--- src/rtl/fir_serial_mac_pkg.sv ---
// rtl/fir_serial_mac_pkg.sv - shared FSM encodings and accumulator sizing for the serial FIR MAC
package fir_serial_mac_pkg;

  // FSM state encodings kept as plain vectors for legacy tooling compatibility
  localparam logic [1:0] ST_IDLE  = 2'd0;
  localparam logic [1:0] ST_CALC  = 2'd1;
  localparam logic [1:0] ST_WRITE = 2'd2;

  // Signed accumulator width: full product plus growth for NUM_ELEM terms plus a sign guard
  function automatic int acc_bits(input int bits_per_elem, input int num_elem);
    return 2 * bits_per_elem + $clog2(num_elem) + 1;
  endfunction

endpackage

--- src/rtl/fir_serial_mac_if.sv ---
// rtl/fir_serial_mac_if.sv - request, coefficient-write and result bundle of the serial FIR MAC
interface fir_serial_mac_if #(
  parameter int BITS_PER_ELEM  = 8,
  parameter int NUM_ELEM       = 7,
  parameter int NUM_FILTERS    = 4,
  parameter int SUM_TRUNCATION = 8
);

  logic                                    i_start_calc;
  logic [NUM_ELEM*BITS_PER_ELEM-1:0]       i_taps;
  logic                                    o_busy;
  logic                                    i_coef_we;
  logic [$clog2(NUM_FILTERS)-1:0]          i_coef_filt;
  logic [$clog2(NUM_ELEM)-1:0]             i_coef_idx;
  logic [BITS_PER_ELEM-1:0]                i_coef_data;
  logic [NUM_FILTERS*SUM_TRUNCATION-1:0]   o_wavelet;
  logic [NUM_FILTERS-1:0]                  o_sat;
  logic                                    o_valid;

  // Requester side: issues runs and programs coefficients
  modport master (
    output i_start_calc, i_taps, i_coef_we, i_coef_filt, i_coef_idx, i_coef_data,
    input  o_busy, o_wavelet, o_sat, o_valid
  );

  // Engine side
  modport slave (
    input  i_start_calc, i_taps, i_coef_we, i_coef_filt, i_coef_idx, i_coef_data,
    output o_busy, o_wavelet, o_sat, o_valid
  );

endinterface

--- src/rtl/fir_round_sat.sv ---
// rtl/fir_round_sat.sv - combinational round, arithmetic shift and saturate of one accumulator
module fir_round_sat #(
  parameter int ACC_BITS       = 20,
  parameter int SHIFT          = 11,
  parameter int ROUND          = 1,
  parameter int SUM_TRUNCATION = 8
) (
  input  logic signed [ACC_BITS-1:0]       acc,
  output logic signed [SUM_TRUNCATION-1:0] result,
  output logic                             sat
);

  // One extra bit so the rounding bias can never wrap the accumulator
  localparam int EW  = ACC_BITS + 1;
  localparam int RSH = (SHIFT > 0) ? SHIFT - 1 : 0;
  localparam logic [EW-1:0] ONE = 1;
  localparam logic signed [EW-1:0] BIAS = (ROUND != 0 && SHIFT > 0) ? (ONE << RSH) : {EW{1'b0}};
  localparam logic signed [EW-1:0] MAXV =
    {{(EW + 1 - SUM_TRUNCATION){1'b0}}, {(SUM_TRUNCATION - 1){1'b1}}};
  localparam logic signed [EW-1:0] MINV =
    {{(EW + 1 - SUM_TRUNCATION){1'b1}}, {(SUM_TRUNCATION - 1){1'b0}}};

  logic signed [EW-1:0] biased;
  logic signed [EW-1:0] shifted;

  // Bias, shift, then clamp to the signed output range and flag any clamp
  always_comb begin
    biased  = $signed({acc[ACC_BITS-1], acc}) + BIAS;
    shifted = biased >>> SHIFT;
    result  = shifted[SUM_TRUNCATION-1:0];
    sat     = 1'b0;
    if (shifted > MAXV) begin
      result = MAXV[SUM_TRUNCATION-1:0];
      sat    = 1'b1;
    end else if (shifted < MINV) begin
      result = MINV[SUM_TRUNCATION-1:0];
      sat    = 1'b1;
    end
  end

endmodule

--- src/rtl/fir_serial_mac.sv ---
// rtl/fir_serial_mac.sv - multi-filter FIR engine sharing one signed multiplier, one MAC per cycle
module fir_serial_mac
  import fir_serial_mac_pkg::*;
#(
  parameter int BITS_PER_ELEM  = 8,
  parameter int NUM_ELEM       = 7,
  parameter int NUM_FILTERS    = 4,
  parameter int SUM_TRUNCATION = 8,
  parameter int SHIFT          = 11,
  parameter int ROUND          = 1
) (
  input  logic           clk,
  input  logic           rst_n,
  fir_serial_mac_if.slave bus
);

  localparam int B        = BITS_PER_ELEM;
  localparam int ST       = SUM_TRUNCATION;
  localparam int ACC_BITS = acc_bits(BITS_PER_ELEM, NUM_ELEM);
  localparam int FW       = $clog2(NUM_FILTERS);
  localparam int KW       = $clog2(NUM_ELEM);
  localparam int NCOEF    = NUM_FILTERS * NUM_ELEM;
  localparam logic [FW-1:0] F_LAST = FW'(NUM_FILTERS - 1);
  localparam logic [KW-1:0] K_LAST = KW'(NUM_ELEM - 1);

  logic [1:0]                 state;
  logic [FW-1:0]              f_cnt;
  logic [KW-1:0]              k_cnt;
  logic signed [ACC_BITS-1:0] acc;
  logic signed [B-1:0]        coef [NUM_FILTERS][NUM_ELEM];
  logic signed [B-1:0]        snap [NUM_ELEM];
  logic [NCOEF-1:0]           coef_wr;
  logic signed [B-1:0]        coef_sel;
  logic signed [B-1:0]        tap_sel;
  logic signed [2*B-1:0]      prod;
  logic [NUM_FILTERS*ST-1:0]  wavelet_q;
  logic [NUM_FILTERS-1:0]     sat_q;
  logic                       valid_q;
  logic signed [ST-1:0]       rs_result;
  logic                       rs_sat;

  assign bus.o_busy    = (state != ST_IDLE);
  assign bus.o_wavelet = wavelet_q;
  assign bus.o_sat     = sat_q;
  assign bus.o_valid   = valid_q;

  // One-hot write decode; writes are only honoured while idle, out-of-range indices match nothing
  always_comb begin
    coef_wr = '0;
    for (int f = 0; f < NUM_FILTERS; f++) begin
      for (int k = 0; k < NUM_ELEM; k++) begin
        coef_wr[f*NUM_ELEM+k] = bus.i_coef_we && (state == ST_IDLE) &&
                                (bus.i_coef_filt == FW'(f)) && (bus.i_coef_idx == KW'(k));
      end
    end
  end

  // Coefficient store
  always_ff @(posedge clk) begin
    for (int f = 0; f < NUM_FILTERS; f++) begin
      for (int k = 0; k < NUM_ELEM; k++) begin
        if (!rst_n) begin
          coef[f][k] <= '0;
        end else if (coef_wr[f*NUM_ELEM+k]) begin
          coef[f][k] <= bus.i_coef_data;
        end
      end
    end
  end

  // Shared multiplier operands and product
  always_comb begin
    coef_sel = coef[f_cnt][k_cnt];
    tap_sel  = snap[k_cnt];
    prod     = coef_sel * tap_sel;
  end

  fir_round_sat #(
    .ACC_BITS      (ACC_BITS),
    .SHIFT         (SHIFT),
    .ROUND         (ROUND),
    .SUM_TRUNCATION(ST)
  ) u_round_sat (
    .acc   (acc),
    .result(rs_result),
    .sat   (rs_sat)
  );

  // Sequencer: snapshot taps, accumulate one filter, write its slot, repeat for every filter
  always_ff @(posedge clk) begin
    if (!rst_n) begin
      state     <= ST_IDLE;
      f_cnt     <= '0;
      k_cnt     <= '0;
      acc       <= '0;
      wavelet_q <= '0;
      sat_q     <= '0;
      valid_q   <= 1'b0;
      for (int k = 0; k < NUM_ELEM; k++) snap[k] <= '0;
    end else begin
      valid_q <= 1'b0;
      case (state)
        ST_IDLE: begin
          if (bus.i_start_calc) begin
            for (int k = 0; k < NUM_ELEM; k++) snap[k] <= bus.i_taps[k*B +: B];
            f_cnt <= '0;
            k_cnt <= '0;
            acc   <= '0;
            state <= ST_CALC;
          end
        end
        ST_CALC: begin
          acc <= acc + {{(ACC_BITS - 2*B){prod[2*B-1]}}, prod};
          if (k_cnt == K_LAST) begin
            state <= ST_WRITE;
          end else begin
            k_cnt <= k_cnt + 1'b1;
          end
        end
        ST_WRITE: begin
          wavelet_q[f_cnt*ST +: ST] <= rs_result;
          sat_q[f_cnt]              <= rs_sat;
          acc                       <= '0;
          k_cnt                     <= '0;
          if (f_cnt == F_LAST) begin
            valid_q <= 1'b1;
            state   <= ST_IDLE;
          end else begin
            f_cnt <= f_cnt + 1'b1;
            state <= ST_CALC;
          end
        end
        default: state <= ST_IDLE;
      endcase
    end
  end

endmodule

--- src/flat_wrapper.sv ---
// flat-port wrapper written by rule: the top's interface ports become plain ports
module fir_serial_mac_flat import fir_serial_mac_pkg::*;
#(
  parameter int BITS_PER_ELEM  = 8,
  parameter int NUM_ELEM       = 7,
  parameter int NUM_FILTERS    = 4,
  parameter int SUM_TRUNCATION = 8,
  parameter int SHIFT          = 11,
  parameter int ROUND          = 1
)
  (clk, rst_n, bus_i_start_calc, bus_i_taps, bus_i_coef_we, bus_i_coef_filt, bus_i_coef_idx, bus_i_coef_data, bus_o_busy, bus_o_wavelet, bus_o_sat, bus_o_valid);
  fir_serial_mac_if #(.BITS_PER_ELEM(BITS_PER_ELEM), .NUM_ELEM(NUM_ELEM), .NUM_FILTERS(NUM_FILTERS), .SUM_TRUNCATION(SUM_TRUNCATION)) bus_i ();
  input  logic clk;
  input  logic rst_n;
  input wire logic [$bits(bus_i.i_start_calc)-1:0] bus_i_start_calc;
  input wire logic [$bits(bus_i.i_taps)-1:0] bus_i_taps;
  input wire logic [$bits(bus_i.i_coef_we)-1:0] bus_i_coef_we;
  input wire logic [$bits(bus_i.i_coef_filt)-1:0] bus_i_coef_filt;
  input wire logic [$bits(bus_i.i_coef_idx)-1:0] bus_i_coef_idx;
  input wire logic [$bits(bus_i.i_coef_data)-1:0] bus_i_coef_data;
  output wire logic [$bits(bus_i.o_busy)-1:0] bus_o_busy;
  output wire logic [$bits(bus_i.o_wavelet)-1:0] bus_o_wavelet;
  output wire logic [$bits(bus_i.o_sat)-1:0] bus_o_sat;
  output wire logic [$bits(bus_i.o_valid)-1:0] bus_o_valid;
  assign bus_i.i_start_calc = bus_i_start_calc;
  assign bus_i.i_taps = bus_i_taps;
  assign bus_i.i_coef_we = bus_i_coef_we;
  assign bus_i.i_coef_filt = bus_i_coef_filt;
  assign bus_i.i_coef_idx = bus_i_coef_idx;
  assign bus_i.i_coef_data = bus_i_coef_data;
  assign bus_o_busy = bus_i.o_busy;
  assign bus_o_wavelet = bus_i.o_wavelet;
  assign bus_o_sat = bus_i.o_sat;
  assign bus_o_valid = bus_i.o_valid;
  fir_serial_mac #(.BITS_PER_ELEM(BITS_PER_ELEM), .NUM_ELEM(NUM_ELEM), .NUM_FILTERS(NUM_FILTERS), .SUM_TRUNCATION(SUM_TRUNCATION), .SHIFT(SHIFT), .ROUND(ROUND)) u_core (.clk(clk), .rst_n(rst_n), .bus(bus_i));
endmodule
--- config.mk ---
export PLATFORM = ihp-sg13g2
export DESIGN_NAME = fir_serial_mac_flat
export DESIGN_NICKNAME = d
export VERILOG_FILES = /design/src/rtl/fir_serial_mac_pkg.sv /design/src/rtl/fir_serial_mac_if.sv /design/src/rtl/fir_round_sat.sv /design/src/rtl/fir_serial_mac.sv /design/src/flat_wrapper.sv
export SDC_FILE = /design/constraint.sdc
export NUM_CORES = 1
export LEC_CHECK = 0
export BUFFER_PORTS_ARGS = -buffer_cell sg13g2_buf_2
export CORE_UTILIZATION = 50
export DETAILED_ROUTE_END_ITERATION = 8
export PLACE_DENSITY = 0.68
export SLEW_MARGIN = 20
export SYNTH_ARGS = -nofsm -noshare
export SYNTH_HDL_FRONTEND = slang
export SYNTH_SLANG_ARGS = --single-unit
--- constraint.sdc ---
create_clock -name clk -period 7.1 [get_ports clk]
set_clock_uncertainty 0.05 [all_clocks]
set_input_delay 0.355 -clock clk [delete_from_list [all_inputs] [get_ports clk]]
set_output_delay 0.355 -clock clk [all_outputs]
set_load 0.1 [all_outputs]
; Word level (Yosys, flattened, before mapping)
; Memories as Yosys holds them, arrays and structs flattened. A register that Yosys moved wholly into a read port is not among the register bits.
; Index checks and enable logic that the tools add are counted.
[totals]
mem_count = 2
ram_bits = 280
wordCells = 272
reg_bits = 64
input_bits = 73
out_inout_bits = 38
[mem_list]
columns = memory, words, word_bits, rd, rd_ports_with_merged_regs, write_ports, line_no
row1 = u_core.coef, 4, 56, 1, 1, 4, fir_serial_mac.sv:30  ; logic signed [B-1:0] coef [NUM_FILTERS][NUM_ELEM];
row2 = u_core.snap, 7, 8, 1, 1, 7, fir_serial_mac.sv:31  ; logic signed [B-1:0] snap [NUM_ELEM];
[classes]
n_eq_ne = 17
mux = 152
n_bitwise = 36
shifts = 2
reduce_logical = 45
n_addsub = 5
n_mul = 1
n_lt_le_gt_ge = 5
[op_table]
columns = operator, n
row1 = $mux 8, 39
row2 = $mux 1, 94
row3 = $pmux 20 s3, 1
row4 = $or 1x1->1, 35
row5 = $logic_and 1x1->1, 34
row6 = $neg 5->34, 1
row7 = $shift 8x34->32 const A, 1
row8 = $shiftx 8x34->32, 1
row9 = $bwmux 32, 1
row10 = $bmux 8 s3, 1
row11 = $add 20x12->21 const B, 1
row12 = $add 20x20->20, 1
row13 = $mux 20, 1
row14 = $mul 8x8->16, 1
row15 = $eq 3x3->1 const B, 4
row16 = $mux 2, 6
row17 = $mux 3, 4
row18 = $gt 10x8->1 const B, 1
row19 = $lt 10x8->1 const B, 1
row20 = $pmux 3 s3, 1
row21 = $eq 2x2->1 const B, 4
row22 = $eq 3x2->1 const B, 2
row23 = $ne 2x2->1 const B, 3
row24 = $pmux 2 s3, 1
row25 = other kinds (18), 24

; Logic depth before layout (Yosys ltp)
; Gate-level depths: netlist of run 1.
[logic_depth]
depth_word = 8
depth_mapped = 37
ltp_nobuf = 25

; Hierarchy
; Synthesis of run 1 repeated with hierarchy kept, for this count alone.
[hier_totals]
cells_unflattened = 2707
area_unflattened_um2 = 40720.2
[by_module_without_submodules]
columns = mod, cells_each, seq_area_each_um2, area_each_um2, instances
row1 = fir_serial_mac, 2665, 17097.1, 40281.2, 1
row2 = fir_round_sat, 42, 0.0, 439.0, 1

; Worst setup path after synthesis of run 1
; Ideal clock, no wire load.
[synth_path]
path_type = register to register
start = reg with a tool-made name
end = reg u_core.acc[16]
slack_ps = 2784
stages_incl_launch_ff = 33
n_path_buf = 7
arrival_ps = 4142
setup_ps = 124
cell_sequence = dfrbpq_1 > buf_16 > buf_16 > mux4_1 > and2_1 > nor4_2 > a22oi_1 > buf_4 > nand2_2 > xor2_1 > xnor2_1 > mux2_2 > or3_1 > buf_1 > a21oi_1 > a21oi_1 > a221oi_1 > buf_2 > a21oi_2 > o21ai_1 > o21ai_1 > a221oi_1 > o21ai_1 > o21ai_1 > a21o_2 > a21oi_2 > o21ai_1 > buf_4 > and3_1 > buf_8 > mux2_1 > mux2_2 > a21oi_2
[synth_lines]
columns = element, line_no
row1 = "end signal, assigned", fir_serial_mac.sv:113  ; acc <= acc + {{(ACC_BITS - 2*B){prod[2*B-1]}}, prod};
row2 = "end, declared", fir_serial_mac.sv:29  ; logic signed [ACC_BITS-1:0] acc;

==> results of run 1 <==
-- flip-flops by register name, summed over array words and instances, names as in the netlist, named ones only --
signal	flops
u_core.coef	224
u_core.acc	20
u_core.bus.o_wavelet	32
u_core.state	2
u_core.snap	56
u_core.bus.o_sat	4
u_core.f_cnt	2
u_core.bus.o_valid	1
u_core.k_cnt	3
-- per-stage QoR --
stage | util | total power [W] | cell area, um^2 | hold WS, ns | setup WS [ns]
finish | 0.5728 | 0.004824 | 45530 | 0.1750 | 1.243
floorplan | - | 0.002973 | 43070 | 0.2221 | 2.784
global placement | 0.5399 | 0.003046 | 42910 | 0.2328 | 1.681
CTS | 0.5727 | 0.004827 | 45520 | 0.1278 | 1.396
detailed placement | 0.5399 | 0.003054 | 42910 | 0.2376 | 1.422
global route | 0.5727 | 0.004943 | 45520 | 0.1283 | 0.7693
-- power by group through the flow --
| stage | Clock, W | Combinational [W] | Sequential, W |
|---|---|---|---|
| after floorplan | 0 | 0.000236 | 0.00274 |
| after global placement | 0 | 0.000302 | 0.00274 |
| after detailed placement | 0 | 0.000309 | 0.00275 |
| after CTS | 0.00179 | 0.000311 | 0.00272 |
| after global routing | 0.00187 | 0.000351 | 0.00273 |
| final | 0.00178 | 0.000316 | 0.00272 |
-- area by class of cell --
type	instances	area share
tie cells	349	0.05563
multi-input cells	2009	0.4468
flip-flops and latches	349	0.3755
diodes	1	0.0001196
repair buffers	351	0.06038
inverters	35	0.004264
clock buffers	58	0.05731
-- logic make-up after synthesis --
logic type,after synthesis
AO/OA/AOI/OAI,618
AND/OR/NAND/NOR,1155
multiplexers,117
flip-flops,349
buffers and inverters,353
other,1
XOR/XNOR,119
-- cell usage after synthesis (all sizes together) --
cell      n
a21o     34
a21oi   112
a221oi   54
a22oi    40
and2     32
and3     23
and4     12
buf     318
dfrbpq  349
inv      35
mux2     78
mux4     39
nand2   565
nand2b   43
nand3   114
nand3b   24
nand4    13
nor2    178
nor2b    64
nor3     32
nor4     17
o21ai   378
or2      18
or3      15
or4       5
tiehi     1
xnor2    83
xor2     36
-- critical path: cells and delay by family (launching register included) --
family          cells  cell delay, ns
mux                 3            0.61
xor+xnor            3            0.69
flops               1            0.27
compound gates     14            2.55
simple gates        4            0.67
buf+inv             4            0.89
-- layer usage --
metal / GRT usage / wire length (um)
Metal3: 0.1732 / 37590
Metal5: 0 / 95
Metal4: 0.002292 / 3707
Metal2: 0.2626 / 43740
-- worst max-delay path by stage --
stage / from / end / slack, ns / depth (start not counted)
2_1_floorplan: flop / u_core.acc[16]$_SDFFE_PN0P_ / 2.78 / 32
3_3_place_gp: flop / u_core.acc[16]$_SDFFE_PN0P_ / 1.68 / 30
3_5_place_dp: flop / u_core.acc[16]$_SDFFE_PN0P_ / 1.42 / 30
4_1_cts: flop / u_core.acc[16]$_SDFFE_PN0P_ / 1.40 / 30
5_1_grt: flop / u_core.acc[16]$_SDFFE_PN0P_ / 0.77 / 30
6_report: flop / u_core.acc[16]$_SDFFE_PN0P_ / 1.24 / 28
==> results.md, run 1 <==
* Clock-pin slew of the registers on the worst-case setup and hold paths at 0.03 ns
* Mux contribution to synthesized area at 0.07165
* Worst stage delay on the critical path at 0.51 ns
* Synth Area per Inst at 14.95 um^2
* Sink Count at 349
* Final wirelength at 85130 um
* CTS Buf Count at 53
* Worst Max-Slew Pin Slew at 0.8400 ns
* Global-route wire length before repair at 131600 um
* Hold buffers post-CTS at 0
* Static Leakage at between 2000 and 2500 nW
* Mapped Cells at 2712
* Outcome: complete, no violations
* Port buffer count at 110
* Worst R2R Setup Slack at 1.24 ns
* Register area at 0.01710 mm^2
* Crit path max-delay cell type: a221oi_1
* F_max at 0.1707 GHz
* Clk pwr share at 0.370
* Synth Cell Area at 0.04055 mm^2
* Post-route ant nets at 0
* Sw frac at 0.1723
* GR Overflow Total at 0
* Vias/cell at 6.223
* Worst-Skew Late Latency at 0.29 ns
* Clock buffer depth at 3
* DR WL/cell at 27.01 um
* Fill count at 4361
* Multi-input logic area at ~0.020 mm^2
* Sequential area share after synthesis at 0.4217
* Startpoint types: flop
* Sequential share of power at 0.565
* Vias in the first global route at 19.52k
* Core Rows at 74
* Setup CP Type: flop to flop
* Pwr dens at around 110 mW/mm^2
* RePlAce Congestion at 0.4799
* XOR/XNOR share of the synthesized area at 0.04260
* Top cells by area, synth: dfrbpq_1 42%, nand2_1 10%, o21ai_1 8.5%, buf_1 4.3%, mux4_1 3.7%
* Final min period at 5.857 ns
* CP Data Required Time at 7.20 ns
* Area leader, netlist: dfrbpq_1
* FF-to-FF End: u_core.acc[16]$_SDFFE_PN0P_
* Fin Setup TNS at 0 ns
* Initial Util at 0.5101
* Final Cycle Share at 0.8250
* Cell mode on critical path: o21ai_1
* Compound-Gate Fraction of Synth Area at 0.1510
* Post-DP HPWL at approximately 67000 um
* Finished Layout Cells at around 3.2k
* Share of cells above drive strength 1 at 0.06062
* Internal at 0.003990 W
* P_sw at 0.0008314 W
* Drt first-iter violations at around 1.2k
* Most frequent cells in the layout: 563 x nand2_1, 378 x o21ai_1, 349 x dfrbpq_1, 349 x tiehi, 240 x buf_1
* Largest net degree at the start of global routing at 9
* Rel. slew slack at 0.6650
* Drc violations at 0
* Hold wc startpoint: bus_i_taps[45]
* H-tree depth at 3
* Setup bufs post-CTS at 0
* Vias at 19.62k
* All-Layer GR Usage at 0.1074
* Die area at a little over 0.1 mm^2
* Initial antenna violation count at 0
* Placed Cells at 3093
* Total of max-cap violations at 0
* Netlist cell types at 42
* Hold Crit Depth at 3
* Final Hold Fails at 0
* Core area at 0.07949 mm^2
* PostCTS Resize Cnt at 0
* Worst EP arrival at 5.96 ns
* Die H at 319.8 um
* Io pins at 111
* Post-synth top area share at 0.4217
* Most common cell after layout, fill and taps aside: nand2_1
* Worst IR Drop VDD at about 0.006 V
* Crit path max fanout at 8
* Final Setup Violations at 0
* Max-fanout violation count at 0
* TritonCTS clock tree: built
* Endpoint type of the worst setup path: flop
* Final Slew Violations at 0
* HP Class: input port to flop
* Die width at 319.8 um
* Yosys warning count at 2
* P&R area growth vs syn at 12.29%
* Nets@finish at 3221
* R2R depth at 28
* Synthesized flop and latch total at between 300 and 400
* Drt pass-1 iters at 5
* Comb pwr share at 0.066
* Hold endpoint: u_core.snap[5][5]$_SDFFCE_PN0P_
* N_taps at 0
* RSZ-0062 raised after global routing: no
* Simple-Gate Fraction of Synth Area at 0.2364
* Main combinational cell family by area after synthesis: simple AND/OR/NAND/NOR gates
* CTS Root Cell: buf_16
No activity file was read; power rests on OpenSTA's default activity.
==> run 2: changes to the inputs <==
Clock period 7.1 ns to 6.1 ns, I/O delays scaled along.
==> results.md, run 2 (synthesis results as in run 1) <==
* PostCTS Resize Cnt at 0 (unchanged)
* Die H at 319.8 um (unchanged)
* GR Overflow Total at 0 (unchanged)
* CTS Buf Count at 53 (unchanged)
* Worst-Skew Late Latency at 0.28 ns (was 0.29 ns)
* R2R depth at 26 (was 28)
* HP Class: input port to flop (unchanged)
* Most frequent cells in the layout: 563 x nand2_1, 378 x o21ai_1, 349 x dfrbpq_1, 349 x tiehi, 240 x buf_1 (unchanged)
* Core area at 0.07949 mm^2 (unchanged)
* Hold buffers post-CTS at 0 (unchanged)
* Max-fanout violation count at 0 (unchanged)
* Top reg by flops: u_core.coef (unchanged)
* Worst stage delay on the critical path at 0.67 ns (was 0.51 ns)
* Die area at 0.1023 mm^2 (unchanged)
* Vias/cell at 6.178 (was 6.223)
* TritonCTS clock tree: built (unchanged)
* Final wirelength at 84040 um (was 85130 um)
* Hold Crit Depth at 3 (unchanged)
* Final min period at 5.719 ns (was 5.857 ns)
* Antenna diodes at 0 (was 1)
* RSZ-0062 raised after global routing: no (unchanged)
* Outcome: complete, no violations (unchanged)
* Setup WS pre-CTS at 0.4638 ns (was 1.422 ns)
* Hold wc startpoint: bus_i_taps[38] (was bus_i_taps[45])
* Final Cycle Share at 0.9375 (was 0.8250)
* H-tree depth at 3 (unchanged)
* Post-DP HPWL at 66200 um (was 67200 um)
* WHS at 0.1292 ns (was 0.1750 ns)
* All-Layer GR Usage at 0.1056 (was 0.1074)
* DR WL/cell at 26.64 um (was 27.01 um)
* Pwr dens at 123.1 mW/mm^2 (was 106.0 mW/mm^2)
* Setup CP Type: flop to flop (unchanged)
* Sink Count at 349 (unchanged)
* Worst IR Drop VDD at 0.003572 V (was 0.006100 V)
* Most common cell after layout, fill and taps aside: nand2_1 (unchanged)
* FF-to-FF End: u_core.acc[16]$_SDFFE_PN0P_ (unchanged)
* Crit path max fanout at 8 (unchanged)
* CP Data Required Time at 6.20 ns (was 7.20 ns)
* Setup bufs post-CTS at 0 (unchanged)
* Worst R2R Setup Slack at 0.38 ns (was 1.24 ns)
* Final Slew Violations at 0 (unchanged)
* Initial antenna violation count at 0 (unchanged)
* N_taps at 0 (unchanged)
* Total of max-cap violations at 0 (unchanged)
* Placed Cells at 3097 (was 3093)
* Max reg flops at 224 (unchanged)
* Worst EP arrival at 5.82 ns (was 5.96 ns)
* F_max at 0.1749 GHz (was 0.1707 GHz)
* Drc violations at 0 (unchanged)
* Worst Max-Slew Pin Slew at 0.8593 ns (was 0.8400 ns)
* CP Buf/Inv Count at 1 (was 4)
* Clock buffer depth at 3 (unchanged)
* Largest net degree at the start of global routing at 9 (unchanged)
* Hold endpoint: u_core.snap[4][6]$_SDFFCE_PN0P_ (was u_core.snap[5][5]$_SDFFCE_PN0P_)
* Static Leakage at 2320 nW (was 2331 nW)
* Setup ws final at 0.3811 ns (was 1.243 ns)
* Rel. slew slack at 0.6573 (was 0.6650)
* Core Rows at 74 (unchanged)
* Cell mode on critical path: o21ai_1 (unchanged)
* Initial Util at 0.5101 (unchanged)
* Drt pass-1 iters at 5 (unchanged)
* Global-route wire length before repair at 129600 um (was 131600 um)
* Final Setup Violations at 0 (unchanged)
* CTS Root Cell: buf_16 (unchanged)
* Finished Layout Cells at 3155 (was 3152)
* Endpoint type of the worst setup path: flop (unchanged)
* Vias at 19.49k (was 19.62k)
* Final Hold Fails at 0 (unchanged)
* Share of cells above drive strength 1 at 0.06181 (was 0.06062)
* Vias in the first global route at 19.27k (was 19.52k)
* Port buffer count at 110 (unchanged)
* Post-route ant nets at 0 (unchanged)
* Drt first-iter violations at 1183 (was 1189)
* Nets@finish at 3225 (was 3221)
* Die width at 319.8 um (unchanged)
* RePlAce Congestion at 0.4729 (was 0.4799)
* Fin Setup TNS at 0 ns (unchanged)
* Startpoint types: flop (unchanged)
* Clock-pin slew of the registers on the worst-case setup and hold paths at 0.03 ns (about the same)
* Delay-heaviest family, CP: compound AO/OA/AOI/OAI gates (unchanged)
* Crit path max-delay cell type: nor4_1 (was a221oi_1)
* P&R area growth vs syn at 12.38% (was 12.29%)
* Io pins at 111 (unchanged)
-- run 2: changes by cell type in the layout (fill, tap and decap cells not counted), sizes merged --
cell / delta
antennanp: -1
buf: +4
-- run 2: how the worst max path moves through the flow --
| stage | to | cells after the start | start | slack (ns) |
|---|---|---|---|---|
| 4_1_cts | u_core.acc[16]$_SDFFE_PN0P_ | 26 | flop | 0.47 |
| 6_report | u_core.acc[16]$_SDFFE_PN0P_ | 26 | flop | 0.38 |
| 3_5_place_dp | u_core.acc[16]$_SDFFE_PN0P_ | 26 | flop | 0.46 |
| 2_1_floorplan | u_core.acc[16]$_SDFFE_PN0P_ | 32 | flop | 1.78 |
| 5_1_grt | u_core.acc[16]$_SDFFE_PN0P_ | 26 | flop | 0.03 |
| 3_3_place_gp | u_core.acc[16]$_SDFFE_PN0P_ | 26 | flop | 0.62 |
-- run 2: layout make-up --
| class | count | area, um^2 |
|---|---|---|
| Fill cell | 4392 | 33920 |
| Multi-Input combinational cell | 2009 | 20340 |
| Sequential cell | 349 | 17100 |
| Timing Repair Buffer | 355 | 2791 |
| Clock buffer | 58 | 2609 |
| Tie cell | 349 | 2533 |
| Inverter | 35 | 194.1 |
-- run 2: layer usage --
metal / GRT usage / wire (um) / vias to the layer above
Metal3: 0.1698 / 37330 / 565
Metal1: - / - / 10040
Metal5: 0.0003355 / 117 / -
Metal2: 0.2596 / 43080 / 8878
Metal4: 0.001208 / 3509 / 11
-- run 2: power breakdown --
| part | switching (W) | internal, W |
|---|---|---|
| sequential | 0.0000167 | 0.00315 |
| combinational | 0.000244 | 0.000122 |
| clock | 0.000701 | 0.00137 |
-- run 2: worst register-to-register path, stage delays in order (launching register included) --
cell and delay (ns):
dfrbpq_1 0.30, buf_2 0.22, mux4_1 0.31, and2_1 0.11
nor4_1 0.67, a22oi_1 0.46, nand3b_1 0.23, a21o_1 0.18
or4_1 0.21, and2_1 0.11, or3_1 0.18, a21oi_1 0.11
a21oi_1 0.07, a221oi_1 0.33, a21oi_2 0.17, o21ai_1 0.17
o21ai_1 0.13, a221oi_1 0.26, o21ai_1 0.17, o21ai_1 0.12
a21o_2 0.14, a21oi_2 0.08, o21ai_1 0.22, and3_1 0.22
mux2_1 0.12, mux2_2 0.19, a21oi_2 0.06
-- run 2: metrics by stage --
step / power, W / area [um^2] / utilization
after detailed placement: 0.003553 / 42960 / 0.5404
after global placement: 0.003545 / 42960 / 0.5404
after CTS: 0.005618 / 45570 / 0.5733
after global routing: 0.005752 / 45570 / 0.5733
after floorplan: 0.003461 / 43070 / -
final: 0.005609 / 45570 / 0.5733
==> run 3: changes to the inputs <==
Settings changed: CAP_MARGIN set to 20, CORE_ASPECT_RATIO set to 0.75.
==> results.md, run 3 (synthesis results as in run 1) <==
* Post-route ant nets at 0 (unchanged)
* CTS Buf Count at 53 (unchanged)
* Core Rows at 64 (was 74)
* RSZ-0062 raised after global routing: no (unchanged)
* Drt first-iter violations at 1288 (was 1183)
* TritonCTS clock tree: built (unchanged)
* GR Overflow Total at 0 (unchanged)
* Drc violations at 0 (unchanged)
* Metal4 WL post-DR at 2929 um (was 3509 um)
* Vias at 19.55k (was 19.49k)
* Max reg flops at 224 (unchanged)
* Die area at 0.1025 mm^2 (was 0.1023 mm^2)
* Crit path max fanout at 8 (unchanged)
* Io pins at 111 (unchanged)
* Crit path max-delay cell type: dfrbpq_1 (was nor4_1)
* Die width at 363.8 um (was 319.8 um)
* Startpoint types: flop (unchanged)
* Core area at 0.07943 mm^2 (was 0.07949 mm^2)
* Hold buffers post-CTS at 0 (unchanged)
* PostCTS Resize Cnt at 0 (unchanged)
* Worst EP arrival at 5.72 ns (was 5.82 ns)
* Initial antenna violation count at 0 (unchanged)
* Worst R2R Setup Slack at 0.48 ns (was 0.38 ns)
* Worst IR Drop VDD at 0.004173 V (was 0.003572 V)
* Share of cells above drive strength 1 at 0.06301 (was 0.06181)
* P&R area growth vs syn at 12.44% (was 12.38%)
* CP Data Required Time at 6.20 ns (about the same)
* Sink Count at 349 (unchanged)
* F_max at 0.1781 GHz (was 0.1749 GHz)
* Worst-Skew Late Latency at 0.29 ns (was 0.28 ns)
* Internal at 0.004645 W (about the same)
* P_sw at 0.0009694 W (was 0.0009624 W)
* Most common cell after layout, fill and taps aside: nand2_1 (unchanged)
* HP Class: input port to flop (unchanged)
* Total of max-cap violations at 0 (unchanged)
* Rel. slew slack at 0.6892 (was 0.6573)
* FF-to-FF End: u_core.acc[16]$_SDFFE_PN0P_ (unchanged)
* Setup bufs post-CTS at 0 (unchanged)
* Top reg by flops: u_core.coef (unchanged)
* Static Leakage at 2337 nW (was 2320 nW)
* Final min period at 5.616 ns (was 5.719 ns)
* Max-fanout violation count at 0 (unchanged)
* Most frequent cells in the layout: 563 x nand2_1, 378 x o21ai_1, 349 x dfrbpq_1, 349 x tiehi, 239 x buf_1 (was 563 x nand2_1, 378 x o21ai_1, 349 x dfrbpq_1, 349 x tiehi, 240 x buf_1)
* Antenna diodes at 0 (unchanged)
* Final wirelength at 87930 um (was 84040 um)
* Comb pwr share at 0.067 (was 0.065)
* Clock buffer depth at 3 (unchanged)
* N_taps at 0 (unchanged)
* R2R depth at 30 (was 26)
* RePlAce Congestion at 0.5181 (was 0.4729)
* Final Hold Fails at 0 (unchanged)
* Die H at 281.6 um (was 319.8 um)
* H-tree depth at 3 (unchanged)
* DR WL/cell at 27.84 um (was 26.64 um)
* Worst stage delay on the critical path at 0.34 ns (was 0.67 ns)
* Total chip power at 0.005617 W (was 0.005609 W)
* Wire length on Metal3 at 41190 um (was 37330 um)
* Sequential share of power at 0.564 (was 0.565)
* Final Slew Violations at 0 (unchanged)
* Endpoint type of the worst setup path: flop (unchanged)
* Cell mode on critical path: a221oi_1 (was o21ai_1)
* Initial Util at 0.5105 (was 0.5101)
* CTS Root Cell: buf_16 (unchanged)
* Fin Setup TNS at 0 ns (unchanged)
* Vias in the first global route at 19.37k (was 19.27k)
* WL Metal2 at 43520 um (was 43080 um)
* Outcome: complete, no violations (unchanged)
* Post-DP HPWL at 69080 um (was 66200 um)
* Clk pwr share at 0.369 (was 0.370)
* Clock-pin slew of the registers on the worst-case setup and hold paths at 0.03 ns (about the same)
* Drt pass-1 iters at 5 (unchanged)
* Sw frac at 0.1726 (was 0.1716)
* All-Layer GR Usage at 0.1087 (was 0.1056)
* Nets@finish at 3228 (was 3225)
* Largest net degree at the start of global routing at 9 (unchanged)
* Final Cycle Share at 0.9206 (was 0.9375)
* Worst Max-Slew Pin Slew at 0.7793 ns (was 0.8593 ns)
* Pwr dens at 123.2 mW/mm^2 (was 123.1 mW/mm^2)
* Hold wc startpoint: bus_i_taps[24] (was bus_i_taps[38])
* Hold endpoint: u_core.snap[3][0]$_SDFFCE_PN0P_ (was u_core.snap[4][6]$_SDFFCE_PN0P_)
* Hold Crit Depth at 3 (unchanged)
* Global-route wire length before repair at 133700 um (was 129600 um)
* Setup CP Type: flop to flop (unchanged)
* Port buffer count at 110 (unchanged)
* Vias/cell at 6.191 (was 6.178)
* Final Setup Violations at 0 (unchanged)
[run 3: worst max path at each step]
stage,cells past startpoint,end,startpoint
final,30,u_core.acc[16]$_SDFFE_PN0P_,flop
after global placement,29,u_core.acc[16]$_SDFFE_PN0P_,u_core.k_cnt[1]$_SDFFE_PN0P_
after floorplan,32,u_core.acc[16]$_SDFFE_PN0P_,flop
after global routing,28,u_core.acc[16]$_SDFFE_PN0P_,flop
after CTS,29,u_core.acc[16]$_SDFFE_PN0P_,u_core.k_cnt[1]$_SDFFE_PN0P_
after detailed placement,29,u_core.acc[16]$_SDFFE_PN0P_,u_core.k_cnt[1]$_SDFFE_PN0P_
[run 3: per-stage QoR]
stage                     cells  hold slack [ns]  worst slack (ns)    util  cell area (um^2)
after floorplan            3060           0.2221             1.784       -             43070
after global placement     3099           0.2331            0.8161  0.5410             42970
after detailed placement   3099           0.2360            0.6229  0.5410             42970
after CTS                  3157          0.08411            0.5817  0.5739             45580
after global routing       3158          0.08417           0.07260  0.5740             45590
final                      3158           0.1370            0.4844  0.5740             45590
[run 3: layer usage]
metal	track usage	up-vias	part of all wire
Metal1	-	10040	-
Metal2	0.2510	8937	0.49
Metal3	0.1854	561	0.47
Metal4	0.002863	15	0.033
Metal5	0.001067	-	0.0033
[run 3: power groups by stage]
stage / combinational [W] / sequential [W] / clock (W)
after floorplan: 0.000275 / 0.00319 / 0
after global placement: 0.000356 / 0.00319 / 0
after detailed placement: 0.000363 / 0.00319 / 0
after CTS: 0.000366 / 0.00317 / 0.00209
after global routing: 0.000412 / 0.00317 / 0.00218
final: 0.000374 / 0.00317 / 0.00207
[run 3: final cells by class]
class                   instances  area (um^2)
repair buffers                358         2814
tie cells                     349         2533
flip-flops and latches        349        17100
multi-input cells            2009        20340
inverters                      35        194.1
fillers                      4292        33840
clock buffers                  58         2609
[run 3: worst max-delay path: cells and delay by family, from the launching register on]
family                    cells  cell delay [ns]
AOI/OAI and AO/OA            11             1.80
xor gates and xnor gates      2             0.40
buffers and inverters         6             0.99
and+or+nand+nor               9             1.65
muxes                         2             0.29
DFF                           1             0.34
